**src/rtl/dmem_pkg.sv**
```systemverilog
// Shared types for the data-memory arbiter: access size codes, response FSM states and the
// response register captured at grant time.
package dmem_pkg;

    localparam logic [1:0] SZ_B = 2'd0;
    localparam logic [1:0] SZ_H = 2'd1;
    localparam logic [1:0] SZ_W = 2'd2;

    typedef enum logic [0:0] {
        StIdle,
        StResp
    } state_e;

    typedef struct packed {
        logic       port;
        logic [1:0] offset;
        logic [1:0] size;
        logic       uns;
        logic       is_read;
        logic       err;
    } resp_t;

endpackage

```
**src/rtl/dmem_lane.sv**
```systemverilog
// Byte-lane helper: store-side lane replication and byte enables, load-side extract and
// sign/zero extension.
module dmem_lane
    import dmem_pkg::*;
(
    input  logic [1:0]  size,
    input  logic [1:0]  offset,
    input  logic        uns,
    input  logic [31:0] st_data,
    input  logic [31:0] ld_word,
    output logic [3:0]  be,
    output logic [31:0] st_lanes,
    output logic [31:0] ld_data
);

    logic [31:0] shifted;

    assign shifted = ld_word >> {offset, 3'b000};

    always_comb begin
        be       = 4'h0;
        st_lanes = 32'h0;
        ld_data  = 32'h0;
        case (size)
            SZ_B: begin
                be       = 4'b0001 << offset;
                st_lanes = {4{st_data[7:0]}};
                ld_data  = {{24{~uns & shifted[7]}}, shifted[7:0]};
            end
            SZ_H: begin
                be       = 4'b0011 << offset;
                st_lanes = {2{st_data[15:0]}};
                ld_data  = {{16{~uns & shifted[15]}}, shifted[15:0]};
            end
            SZ_W: begin
                be       = 4'hF;
                st_lanes = st_data;
                ld_data  = shifted;
            end
            default: ;
        endcase
    end

endmodule

```
**src/rtl/dmem_arbiter.sv**
```systemverilog
// Two-port round-robin arbiter in front of a single-port synchronous data memory, with
// alignment/range checking and a one-deep pipelined response path.
module dmem_arbiter
    import dmem_pkg::*;
#(
    parameter int unsigned ADDR_W    = 32,
    parameter int unsigned MEM_WORDS = 1024,
    parameter int unsigned WADDR_W   = 10
) (
    input  logic               clk,
    input  logic               rst,
    input  logic               p0_req,
    input  logic               p0_we,
    input  logic [ADDR_W-1:0]  p0_addr,
    input  logic [31:0]        p0_wdata,
    input  logic [1:0]         p0_size,
    input  logic               p0_unsigned,
    output logic               p0_gnt,
    output logic               p0_rvalid,
    output logic [31:0]        p0_rdata,
    output logic               p0_err,
    input  logic               p1_req,
    input  logic               p1_we,
    input  logic [ADDR_W-1:0]  p1_addr,
    input  logic [31:0]        p1_wdata,
    input  logic [1:0]         p1_size,
    input  logic               p1_unsigned,
    output logic               p1_gnt,
    output logic               p1_rvalid,
    output logic [31:0]        p1_rdata,
    output logic               p1_err,
    input  logic               p1_lock,
    output logic               mem_en,
    output logic               mem_we,
    output logic [WADDR_W-1:0] mem_addr,
    output logic [31:0]        mem_wdata,
    output logic [3:0]         mem_be,
    input  logic [31:0]        mem_rdata
);

    localparam logic [ADDR_W:0] ADDR_LIMIT = (ADDR_W + 1)'(MEM_WORDS) << 2;

    state_e            state_q, state_d;
    resp_t             resp_q, resp_d;
    logic              prio_q, prio_d;  // 0 favours p0 on a tie
    logic              lock_q, lock_d;
    logic              lock_eff, gnt_any;
    logic              sel_we, sel_uns, sel_err;
    logic [ADDR_W-1:0] sel_addr;
    logic [31:0]       sel_wdata, req_st, ld_data;
    logic [1:0]        sel_size;
    logic [3:0]        req_be;
    logic [31:0]       req_ld_unused, resp_st_unused;
    logic [3:0]        resp_be_unused;

    // A dropped p1_lock releases the lock in the same cycle it is seen.
    assign lock_eff = lock_q & p1_lock;

    always_comb begin
        p0_gnt = 1'b0;
        p1_gnt = 1'b0;
        if (!rst) begin
            if (lock_eff) begin
                p1_gnt = p1_req;
            end else if (p0_req && p1_req) begin
                p0_gnt = ~prio_q;
                p1_gnt = prio_q;
            end else begin
                p0_gnt = p0_req;
                p1_gnt = p1_req;
            end
        end
    end

    assign gnt_any   = p0_gnt | p1_gnt;
    assign sel_we    = p1_gnt ? p1_we       : p0_we;
    assign sel_addr  = p1_gnt ? p1_addr     : p0_addr;
    assign sel_wdata = p1_gnt ? p1_wdata    : p0_wdata;
    assign sel_size  = p1_gnt ? p1_size     : p0_size;
    assign sel_uns   = p1_gnt ? p1_unsigned : p0_unsigned;

    assign sel_err = (sel_size == 2'd3)
                   | ((sel_size == SZ_H) & sel_addr[0])
                   | ((sel_size == SZ_W) & (|sel_addr[1:0]))
                   | ({1'b0, sel_addr} >= ADDR_LIMIT);

    dmem_lane u_req_lane (
        .size     (sel_size),
        .offset   (sel_addr[1:0]),
        .uns      (sel_uns),
        .st_data  (sel_wdata),
        .ld_word  (32'h0),
        .be       (req_be),
        .st_lanes (req_st),
        .ld_data  (req_ld_unused)
    );

    assign mem_en    = gnt_any & ~sel_err;
    assign mem_we    = mem_en & sel_we;
    assign mem_addr  = mem_en ? sel_addr[WADDR_W+1:2] : '0;
    assign mem_be    = mem_en ? (sel_we ? req_be : 4'hF) : 4'h0;
    assign mem_wdata = mem_we ? req_st : 32'h0;

    always_comb begin
        prio_d = prio_q;
        if (p0_gnt) prio_d = 1'b1;
        else if (p1_gnt) prio_d = 1'b0;

        lock_d = lock_q;
        if (p1_gnt && p1_lock) lock_d = 1'b1;
        else if (!p1_lock) lock_d = 1'b0;

        resp_d = resp_q;
        if (gnt_any) begin
            resp_d.port    = p1_gnt;
            resp_d.offset  = sel_addr[1:0];
            resp_d.size    = sel_size;
            resp_d.uns     = sel_uns;
            resp_d.is_read = ~sel_we;
            resp_d.err     = sel_err;
        end
    end

    always_ff @(posedge clk) begin
        if (rst) begin
            prio_q <= 1'b0;
            lock_q <= 1'b0;
            resp_q <= '0;
        end else begin
            prio_q <= prio_d;
            lock_q <= lock_d;
            resp_q <= resp_d;
        end
    end

    always_ff @(posedge clk) begin
        if (rst) state_q <= StIdle;
        else     state_q <= state_d;
    end

    always_comb begin
        state_d = gnt_any ? StResp : StIdle;
    end

    dmem_lane u_resp_lane (
        .size     (resp_q.size),
        .offset   (resp_q.offset),
        .uns      (resp_q.uns),
        .st_data  (32'h0),
        .ld_word  (mem_rdata),
        .be       (resp_be_unused),
        .st_lanes (resp_st_unused),
        .ld_data  (ld_data)
    );

    always_comb begin
        p0_rvalid = 1'b0;
        p1_rvalid = 1'b0;
        p0_rdata  = 32'h0;
        p1_rdata  = 32'h0;
        p0_err    = 1'b0;
        p1_err    = 1'b0;
        if (state_q == StResp && !rst) begin
            if (resp_q.port) begin
                p1_rvalid = 1'b1;
                p1_err    = resp_q.err;
                p1_rdata  = (resp_q.is_read && !resp_q.err) ? ld_data : 32'h0;
            end else begin
                p0_rvalid = 1'b1;
                p0_err    = resp_q.err;
                p0_rdata  = (resp_q.is_read && !resp_q.err) ? ld_data : 32'h0;
            end
        end
    end

endmodule

```
**config.mk**
```make
export PLATFORM = ihp-sg13g2
export DESIGN_NAME = dmem_arbiter
export DESIGN_NICKNAME = d
export VERILOG_FILES = /design/src/rtl/dmem_pkg.sv /design/src/rtl/dmem_lane.sv /design/src/rtl/dmem_arbiter.sv
export SDC_FILE = /design/constraint.sdc
export NUM_CORES = 1
export LEC_CHECK = 0
export ABC_AREA = 1
export BUFFER_PORTS_ARGS = -buffer_cell sg13g2_buf_2
export CAP_MARGIN = 20
export CORE_MARGIN = 25
export CORE_UTILIZATION = 30
export CTS_BUF_LIST = sg13g2_buf_8
export CTS_CLUSTER_SIZE = 8
export DETAILED_ROUTE_END_ITERATION = 6
export PLACE_DENSITY = 0.69
export SKIP_CTS_REPAIR_TIMING = 1
export SLEW_MARGIN = 20
export SYNTH_ARGS = -nofsm -noshare
export SYNTH_HDL_FRONTEND = slang
export SYNTH_SLANG_ARGS = --single-unit
```
**constraint.sdc**
```tcl
create_clock -name clk -period 2.7 [get_ports clk]
set_input_delay 0.135 -clock clk [delete_from_list [all_inputs] [get_ports clk]]
set_output_delay 0.135 -clock clk [all_outputs]
set_load 0.05 [all_outputs]
```
* Word level (Yosys, flattened, before mapping)
Cells that the tools add are included.
Cells by class: multipliers 0, multiplexer cells 36, bitwise operators 15, reduce and logical (&&, ||, !) cells 10, equality and inequality tests 6, order comparisons 1, add/subtract/negate cells 0, divide/modulo/power cells 0, shifts and indexed selects 3
Operators by type and width (count):
- $mux W32 | 8
- $pmux W32 S3 | 2
- $ge A32 B13 Y1 const B | 1
- $shr A32 B5 Y32 | 1
- $mux W1 | 21
- $pmux W4 S3 | 1
- $mux W10 | 1
- $mux W4 | 2
- $and A1 B1 Y1 | 7
- $eq A2 B2 Y1 const B | 3
- $eq A2 B1 Y1 const B | 2
- $logic_and A1 B1 Y1 | 4
- $logic_not A2 Y1 | 2
- $not A1 Y1 | 4
- $or A1 B1 Y1 | 4
- $shl A1 B2 Y4 const A | 1
- $shl A2 B2 Y4 const A | 1
- $logic_not A1 Y1 | 2
- $mux W2 | 1
- $ne A2 B1 Y1 const B | 1
- $reduce_bool A2 Y1 | 1
- $reduce_or A2 Y1 | 1
Word-level totals: bits in latches 0, memories kept 0, logic and storage cells 80, memory bits (read-only) 0, input bits 173, bits in writable memories 0, output and inout bits 118, flip-flop bits (word level) 11

* Longest topological paths before layout
Gate-level depths: netlist of the first run.
depth in word-level cells 14, mapped depth 13, mapped depth without buffers 11

* Hierarchy
A second synthesis of the first run with hierarchy kept.
Unflattened totals: cells, all modules 863, area total of the unflattened synthesis 8293.4 µm²
By module, submodules not included:
- dmem_lane | instances 2, cells an instance 261, sequential area each 0.0 µm², area each 2247.9 µm²
- dmem_arbiter | instances 1, cells an instance 341, sequential area each 538.9 µm², area each 3797.5 µm²

* Worst setup path after synthesis of the first run
Ideal clock, no wire load.
kind input to output, start point input rst, end point output p0_rdata[10], arrival 1482 ps, stages 5, path buffers 2, path slack 1083 ps, cell sequence buf_8 -> nor3_1 -> inv_1 -> buf_1 -> nor2_1
Between the ends: word-level cells in the longest chain between the ends 3
Ends and longest elaborated chain:
- from (decl) | line dmem_arbiter.sv:11 | input logic rst,
- $logic_not A1 Y1 | line dmem_arbiter.sv:163 | if (state_q == StResp && !rst) begin
- $logic_and A1 B1 Y1 | line dmem_arbiter.sv:163
- $mux W32 | line dmem_arbiter.sv:163
- to (decl) | line dmem_arbiter.sv:20 | output logic [31:0] p0_rdata,
Every way passes these cells.

* Final worst setup path of the first run
start point register prio_q, end point output mem_wdata[19]
Between the ends: word-level cells in the longest chain between the ends 13
Ends and longest elaborated chain:
- from (decl) | line dmem_arbiter.sv:45 | logic prio_q, prio_d;
- from (signal assigned) | line dmem_arbiter.sv:130 | prio_q <= prio_d;
- branches (longest 12 deep; another with $ge A32 B13 Y1)
- $mux W32 (*) | line dmem_arbiter.sv:102 | assign mem_wdata = mem_we ? req_st : 32'h0;
- to (decl) | line dmem_arbiter.sv:36 | output logic [31:0] mem_wdata,
Every way passes the cells marked *.

==> run metrics, run 1 <==
Most used DFF post-synth dfrbpq_1; hold wc startpoint p1_lock; Crit Path Max Fanout 8; Ys Warns 1; Setup Viol. Count Final 0; largest net degree at the start of global routing 9; dpl cells 935; iteration count of the initial detailed-routing pass 4; critical path's top delay family buffers and inverters; worst vdd ir 3.429 mV; WL/cell 26.15 um; clk slew on worst S/H paths 0.03 ns; DRT Wirelength between 20 and 25 mm; Syn Inst Count 617; Setup TNS 0 ns; # fillers 1,346; critical path, cell by cell inv_1 > nand3_1 > nand2_2 > buf_1 > buf_1 > buf_1 > buf_1 > buf_1 > buf_1 > a21oi_1 > o21ai_1 > nor2b_2 > buf_2; Die X 189.8 um; Placer Congestion between 0.6 and 0.7; Setup WS pre-CTS between 0.6 and 0.7 ns; post-DP HPWL roughly 22 mm; reg2reg end resp_q[0]; Worst-Margin Slew 0.4129 ns; run status finished, final reports clean; max-fanout violation count 0; Setup crit start kind register; post-synth top area share a little under 20%; fmax 475.6 MHz; Post-Layout Cell Count 939; Slowest cell on crit path dfrbpq_1; clk sink count 11; share of layout cells above drive strength 1 35.57%; FF+latch count, synth 11; Final Skew about 0.0022 ns; Row Count 36; main area contributors after synthesis nand2_1, nand3_1, nor2_1; Max Cap Viol 0; initial core utilization 30.95%; GRT overflow 0; CP bufs+invs 8; Levels on crit path 13; cell taking the most area after synthesis nand2_1; Crit Path Class reg2out; CTS root buffer buf_8; cts bufs inserted 3; Tap Count 0; Setup WS post-layout 0.5976 ns; vias per std cell 5.220; worst hold-check path type in2reg; r2r startpoint prio_q; routed via count 4,902; Routed Antenna Nets 0; min Tclk post-route 2.102 ns; RSZ-0062 raised after global routing no; Clock Tree Buf Depth 2; Power per Cell Area 100.3 nW/um2; Ports ~290; DR DRC count 0; WP data arrival 1.97 ns; CP endpoint mem_wdata[19]; mapped cell area 5862 um2; Slew headroom 83.53%; Initial DRC Count 222; r2r setup slk ~1.3 ns; initial antenna violation count 0; GRT Util Overall 8.632%; Worst Setup SP prio_q; die footprint 36,020 um2; die height 189.8 um; H-tree depth 1; port buffer count 290; Seq/Total Area, Yosys 9.192%; core area 18,940 um2; CTS tree built; Slew Limit Fails 0; CP required 2.57 ns; area grow syn2layout 45.84%; Hold Vio Cnt, Final 0; Synth cell types 29; Critical Path Sink Type output pin; Clk Latency, worst-skew pair between 0.1 and 0.15 ns; # nets final about 1,100; first-pass GRT wire length 35.16 mm; vias in the first global route approximately 5,100; diodes inserted 0; LEAKAGE 672.2 nW; cells on worst reg2reg path 13; CP peak stage delay 0.18 ns; average size of a mapped cell 9.501 um2; Crit path top cell by count buf_1; fin crit share 77.87%
cell usage after synthesis, types with 3 or more instances:
master / count
a21o_1: 8
nand2_1: 159
nor2b_2: 30
nand2_2: 3
buf_16: 3
buf_2: 14
nand2b_1: 28
inv_1: 29
inv_2: 3
o21ai_1: 44
nor4_1: 4
nor3_1: 4
nand3_1: 89
nor2b_1: 12
nand4_1: 3
buf_4: 8
dfrbpq_1: 11
a21oi_1: 39
mux2_1: 7
buf_1: 21
nor2_1: 88
layout by cell type, fill, tap and decap left out, types with 2 or more instances in the layout:
master / n
buf_2: 290
nand2_1: 159
nand3_1: 89
nor2_1: 88
buf_1: 65
o21ai_1: 44
a21oi_1: 39
inv_1: 30
nor2b_2: 30
nand2b_1: 28
nor2b_1: 12
dfrbpq_1: 11
tiehi: 11
a21o_1: 8
mux2_1: 7
nor3_1: 4
nor4_1: 4
nand2_2: 3
inv_2: 3
nand4_1: 3
buf_8: 3
nor2_2: 2
how the worst min path moves through the flow:
stage             end  slack (ns)  depth (start not counted)
2_1_floorplan  lock_q        0.22                          2
3_3_place_gp   lock_q        0.30                          3
3_5_place_dp   lock_q        0.30                          3
4_1_cts        lock_q        0.16                          3
5_1_grt        lock_q        0.18                          3
6_report       lock_q        0.17                          3
sequential cells by signal (all words and copies together) (netlist names):
| name | flops |
|---|---|
| lock_q | 1 |
| prio_q | 1 |
| state_q | 1 |
| resp_q | 8 |
area by class of cell:
type	instances	area, um2	share of cell area [%]
Tie cell	11	79.83	0.9338
Sequential cell	11	538.9	6.303
Timing Repair Buffer	356	3117	36.46
Clock inverter	1	5.443	0.06367
Multi-Input combinational cell	524	4547	53.18
Clock buffer	3	70.76	0.8277
Inverter	33	190.5	2.228
per-stage QoR:
step                      util, %  hold WS (ns)  total power, mW  instance area, um2
after floorplan                 -        0.2224           0.5715                5935
after global placement      44.73        0.3037           0.7251                8473
after detailed placement    44.73        0.3021           0.7294                8473
after CTS                   45.13        0.1633           0.8570                8549
after global routing        45.13        0.1807           0.9193                8549
final                       45.13        0.1713           0.8579                8549
kinds of logic (layout without fill, tap and decap cells):
logic type / after synthesis / count (layout) / synth area share [%]
AO/OA/AOI/OAI: 92 / 92 / 14.76
XOR/XNOR: 1 / 1 / 0.2476
buffers and inverters: 81 / 393 / 13.12
flip-flops: 11 / 11 / 9.192
multiplexers: 7 / 7 / 2.167
other: 1 / 11 / 0.1238
AND/OR/NAND/NOR: 424 / 424 / 60.38
routing by layer:
metal   routed length (um)  vias up  track usage, %
Metal2               11220     2194           18.11
Metal1                   -     2627               -
Metal4                 428        2          0.1600
Metal5                   2        -               0
Metal3               12900       79           16.36
worst reg2reg max path: stages (launching register included):
cell and delay [ns]:
dfrbpq_1 0.18, inv_1 0.03, nand3_1 0.11, nand2_2 0.07, buf_1 0.14, buf_1 0.17
nand2_1 0.09, nand2_2 0.08, inv_2 0.07, nand2_1 0.05, nand2_1 0.07, nand2_2 0.10
inv_1 0.06, nor2_1 0.05
power breakdown:
part	total, mW	internal (mW)	switching [mW]
clock network	0.125	0.0829	0.0418
logic	0.486	0.224	0.261
registers	0.247	0.238	0.00893
Power figures use the tool's default switching activity.
==> inputs of run 2 (changes only) <==
- ABC_AREA: 1 -> 0
- PLACE_DENSITY: 0.69 -> 0.68
- clock period: 2.7 -> 2.1 ns (I/O delays scaled with it)
==> run metrics, run 2 <==
run status finished, final reports clean; routed via count 5,064 (+3.3%); Tap Count 0 (unchanged); Placer Congestion 0.6084 (-2.8%); vias per std cell 5.639 (+8.0%); Final Util 43.92% (-1.2 points); largest reg by FF count resp_q; first-pass GRT wire length 38.16 mm (+8.5%); Worst-Margin Slew 0.4283 ns (+0.01538 ns); Top Usage Layer GRT Metal2; H-tree depth 1 (unchanged); largest net degree at the start of global routing 9 (unchanged); FF+latch count, synth 11 (unchanged); Clock Tree Buf Depth 2 (unchanged); Slowest cell on crit path a21o_1; vias in the first global route 5,149 (+1.4%); critical path, cell by cell nor2b_1 > a21o_1 > buf_1 > or2_1 > o21ai_1 > buf_2 > buf_1 > a221oi_1 > buf_2; clk sink count 11 (unchanged); Seq/Total Area, Yosys 8.567% (-0.63 points); Initial DRC Count 295 (+33%); die footprint 37,950 um2 (+5.4%); CTS root buffer buf_8; Critical Path Sink Type output pin; Clk Latency, worst-skew pair 0.13 ns (about the same); critical path's top delay family buffers and inverters; LEAKAGE 732.7 nW (+9.0%); Metal4 Track Usage GR 0.04574% (-0.11 points); main area contributors after synthesis nand2_1, mux2_1, a21oi_1; Final Skew 0.0003863 ns (-0.001862 ns); Max Cap Viol 0 (unchanged); power after layout 1.010 mW (+18%); Die X 194.8 um (+2.6%); share of layout cells above drive strength 1 33.96% (-1.6 points); min Tclk post-route 1.875 ns; diodes inserted 0 (unchanged); post-synth top area share 14.42% (-5.3 points); Setup Viol. Count Final 0 (unchanged); WL/cell 29.49 um (+13%); initial antenna violation count 0 (unchanged); GRT overflow 0 (unchanged); Row Count 37 (+2.8%); fin crit share 89.29%; CP required 2.00 ns (-0.57 ns); mapped cell area 6291 um2 (+7.3%); Power per Cell Area 114.2 nW/um2 (+14%); Metal2 Usage GRT 20.97% (+2.9 points); average size of a mapped cell 10.81 um2 (+14%); max-fanout violation count 0 (unchanged); CTS tree built; max reg flops 8 (unchanged); Setup TNS 0 ns (unchanged); cell taking the most area after synthesis nand2_1; worst vdd ir 5.366 mV (+57%); core area 20,140 um2 (+6.3%); top-count cell post-synth nand2_1; Synth cell types 30 (+3.4%); Slew Limit Fails 0 (unchanged); iteration count of the initial detailed-routing pass 4 (unchanged); # fillers 1,396 (+3.7%); Ys Warns 1 (unchanged); Ports 291 (unchanged); port buffer count 290 (unchanged); CP bufs+invs 4 (-4); initial core utilization 31.23% (+0.29 points); Crit Path Class reg2out; commonest non-fill, non-tap cell in the layout buf_2; Most used DFF post-synth dfrbpq_1; Metal3 Usage GRT 14.74% (-1.6 points); post-DP HPWL 23.88 mm (+7.3%); Syn Inst Count 582 (-5.7%); die height 194.8 um (+2.6%); Slew headroom 82.92% (-0.61 points); Hold Vio Cnt, Final 0 (unchanged); Setup crit start kind register; worst hold-check path type in2reg; WP data arrival 1.77 ns (-0.20 ns); cts bufs inserted 3 (unchanged); DR DRC count 0 (unchanged); most frequent cells in the layout buf_2, nand2_1, a21oi_1, buf_1, mux2_1; # nets final 1,072 (-3.7%); CP peak stage delay 0.25 ns (+0.07 ns); clk slew on worst S/H paths 0.03 ns (about the same); dpl cells 894 (-4.4%); fmax 533.3 MHz; DRT Wirelength 26.49 mm (+7.9%); Routed Antenna Nets 0 (unchanged); top post-synthesis cells by count nand2_1, a21oi_1, mux2_1; Crit Path Max Fanout 8 (unchanged); GRT Util Overall 8.781% (+0.15 points); Post-Layout Cell Count 898 (-4.4%); RSZ-0062 raised after global routing no; area grow syn2layout 40.61%
[run 2: stage by stage]
step / instance area [um2] / setup WS, ns / hold WS [ns]
2_1_floorplan: 6363 / 0.5771 / 0.1916
3_3_place_gp: 8769 / 0.4333 / 0.2728
3_5_place_dp: 8769 / 0.3830 / 0.2725
4_1_cts: 8845 / 0.2530 / 0.1377
5_1_grt: 8845 / 0.08843 / 0.1374
6_report: 8845 / 0.2249 / 0.1407
[run 2: worst paths after layout]
kind                                      end  slack (ns)  cells past startpoint      start
worst min-delay path                   lock_q        0.14                      2        rst
worst min register to register      resp_q[7]        0.31                      2  resp_q[7]
worst max-delay path            mem_wdata[16]        0.22                      9     prio_q
worst max register to register      resp_q[0]        0.75                      6     prio_q
[run 2: layer usage]
layer   vias to the layer above  part of all wire (%)  wire (um)
Metal1                     2650                     -          -
Metal2                     2305                    51      13500
Metal3                      109                    47      12400
Metal4                        0                   2.2        581
Metal5                        -                     0          0
[run 2: final cells by class]
class	instances	area (um2)	area share [%]
clock buffer	3	70.76	0.8000
clock inverter	1	5.443	0.06154
inverter	14	81.65	0.9231
multi-input combinational	496	4904	55.45
sequential	11	538.9	6.092
tie	11	79.83	0.9026
timing repair buffer	362	3164	35.77
[run 2: logic make-up (layout without fill, tap and decap cells)]
| group | Yosys count | after routing | share of synthesized area [%] |
|---|---|---|---|
| AND/OR/NAND/NOR | 299 | 299 | 39.11 |
| multiplexers | 47 | 47 | 13.87 |
| flip-flops | 11 | 11 | 8.567 |
| AO/OA/AOI/OAI | 149 | 149 | 24.74 |
| other | 1 | 11 | 0.1154 |
| buffers and inverters | 74 | 380 | 13.36 |
| XOR/XNOR | 1 | 1 | 0.2308 |
[run 2: power by group]
group | internal, mW | total [mW] | switching, mW
Sequential | 0.303 | 0.315 | 0.0120
Clock | 0.107 | 0.161 | 0.0542
Combinational | 0.247 | 0.533 | 0.286
==> inputs of run 3 (changes only) <==
- CELL_PAD_IN_SITES_DETAIL_PLACEMENT: not set -> 0
- CELL_PAD_IN_SITES_GLOBAL_PLACEMENT: not set -> 1
- PLACE_DENSITY: 0.68 -> 0.85
==> run metrics, run 3 (synthesized netlist as in run 2, its figures left out) <==
fin crit share 90.25% (+0.96 points); cts bufs inserted 3 (unchanged); Critical Path Sink Type output pin; CP bufs+invs 5 (+1); die height 194.8 um (unchanged); most frequent cells in the layout buf_2, nand2_1, a21oi_1, buf_1, mux2_1; r2r startpoint prio_q; share of layout cells above drive strength 1 33.63% (-0.34 points); Hold Vio Cnt, Final 0 (unchanged); min Tclk post-route 1.895 ns (+0.02008 ns); Setup Viol. Count Final 0 (unchanged); Worst-Margin Slew 0.3897 ns (-0.03852 ns); commonest non-fill, non-tap cell in the layout buf_2; DR DRC count 0 (unchanged); CTS root buffer buf_8; Routed Antenna Nets 0 (unchanged); port buffer count 290 (unchanged); WHS 0.1417 ns (+0.001037 ns); Metal2 Wirelength 13.61 mm (+0.85%); GRT overflow 0 (unchanged); cells on worst reg2reg path 7 (+1); GRT Util Overall 8.857% (+0.076 points); max-fanout violation count 0 (unchanged); Setup WS pre-CTS 0.3342 ns (-0.04886 ns); CP peak stage delay 0.20 ns (-0.05 ns); Final Skew 0.0001473 ns (-0.0002390 ns); Slowest cell on crit path a21o_1; worst hold-check path type in2reg; Slew Limit Fails 0 (unchanged); worst hold path depth 3 (+1); dpl cells 897 (+0.34%); hold wc startpoint p1_lock; power after layout 1.009 mW (-0.15%); clk sink count 11 (unchanged); # nets final 1,075 (+0.28%); vias per std cell 5.645 (+0.10%); Initial DRC Count 309 (+4.7%); DRT Wirelength 26.68 mm (+0.74%); Slew headroom 84.46% (+1.5 points); Ports 291 (unchanged); LEAKAGE 738.2 nW (+0.76%); largest reg by FF count resp_q; WP data arrival 1.79 ns (+0.02 ns); reg2reg end resp_q[0]; Crit Path Max Fanout 7 (-1); fmax 527.7 MHz (-1.1%); Crit path top cell by count buf_1; diodes inserted 0 (unchanged); Setup crit start kind register; critical path's top delay family buffers and inverters; CTS tree built; Row Count 37 (unchanged); DR WL Metal4 727 um (+25%); post-DP HPWL 24.00 mm (+0.53%); Post-Layout Cell Count 901 (+0.33%); Die X 194.8 um (unchanged); run status finished, final reports clean; routed via count 5,086 (+0.43%); iteration count of the initial detailed-routing pass 5 (+1); first-pass GRT wire length 38.48 mm (+0.83%); Placer Congestion 0.6140 (+0.92%); Tap Count 0 (unchanged); H-tree depth 1 (unchanged); WL/cell 29.61 um (+0.40%); Power per Cell Area 113.9 nW/um2 (-0.29%); core area 20,140 um2 (unchanged); Setup TNS 0 ns (unchanged); area grow syn2layout 40.81%; Clock Tree Buf Depth 2 (unchanged); Clk Latency, worst-skew pair 0.13 ns (about the same); initial core utilization 31.23% (unchanged); critical path, cell by cell nor2b_1 > a21o_1 > buf_1 > buf_1 > or2_1 > o21ai_1 > buf_1 > buf_1 > a221oi_1 > buf_2; die footprint 37,950 um2 (unchanged); Crit Path Class reg2out; initial antenna violation count 0 (unchanged); Hold Path Sink lock_q; Max Cap Viol 0 (unchanged); wire length on Metal3 12.33 mm (-0.61%); CP required 2.00 ns (about the same); largest net degree at the start of global routing 9 (unchanged); clk slew on worst S/H paths 0.03 ns (about the same); r2r setup slk 0.64 ns (-0.11 ns); vias in the first global route 5,227 (+1.5%); Setup WS post-layout 0.2048 ns (-0.02008 ns); max reg flops 8 (unchanged); worst vdd ir 2.723 mV (-49%); RSZ-0062 raised after global routing no
run 3: final cells by class:
cell class	count	area, um2
clock inverters	1	5.443
fillers	1376	11280
tie cells	11	79.83
clock buffers	3	70.76
inverters	14	81.65
multi-input cells	496	4904
repair buffers	365	3177
flip-flops and latches	11	538.9
run 3: per-stage QoR:
| stage | utilization [%] | cell area, um2 |
|---|---|---|
| after floorplan | - | 6363 |
| after global placement | 43.60 | 8782 |
| after detailed placement | 43.60 | 8782 |
| after CTS | 43.98 | 8858 |
| after global routing | 43.98 | 8858 |
| final | 43.98 | 8858 |
run 3: worst register-to-register path, delay by kind of cell (launching register included):
| kind | cells | stage delay (ns) |
|---|---|---|
| compound gates | 2 | 0.36 |
| buf+inv | 2 | 0.34 |
| simple gates | 2 | 0.24 |
| flops | 1 | 0.19 |
| mux | 1 | 0.19 |
run 3: per-layer routing:
metal   vias up  track usage (%)  share of wire [%]
Metal1     2660                -                  -
Metal5        -                0              0.034
Metal4        3          0.06861                2.7
Metal3      109            14.63                 46
Metal2     2314            21.43                 51
run 3: report_power, final:
| part | switching [mW] | total, mW | internal [mW] |
|---|---|---|---|
| combinational | 0.285 | 0.531 | 0.246 |
| sequential | 0.0128 | 0.316 | 0.303 |
| clock | 0.0545 | 0.162 | 0.107 |
| total | 0.352 | 1.01 | 0.656 |
run 3: how the worst max path moves through the flow:
stage	startpoint	end	depth (start not counted)
floorplan	prio_q	mem_wdata[24]	9
global placement	p0_addr[26]	mem_wdata[10]	8
detailed placement	p0_req	mem_wdata[19]	11
CTS	prio_q	mem_wdata[19]	10
global route	prio_q	mem_wdata[22]	10
finish	prio_q	mem_wdata[19]	10
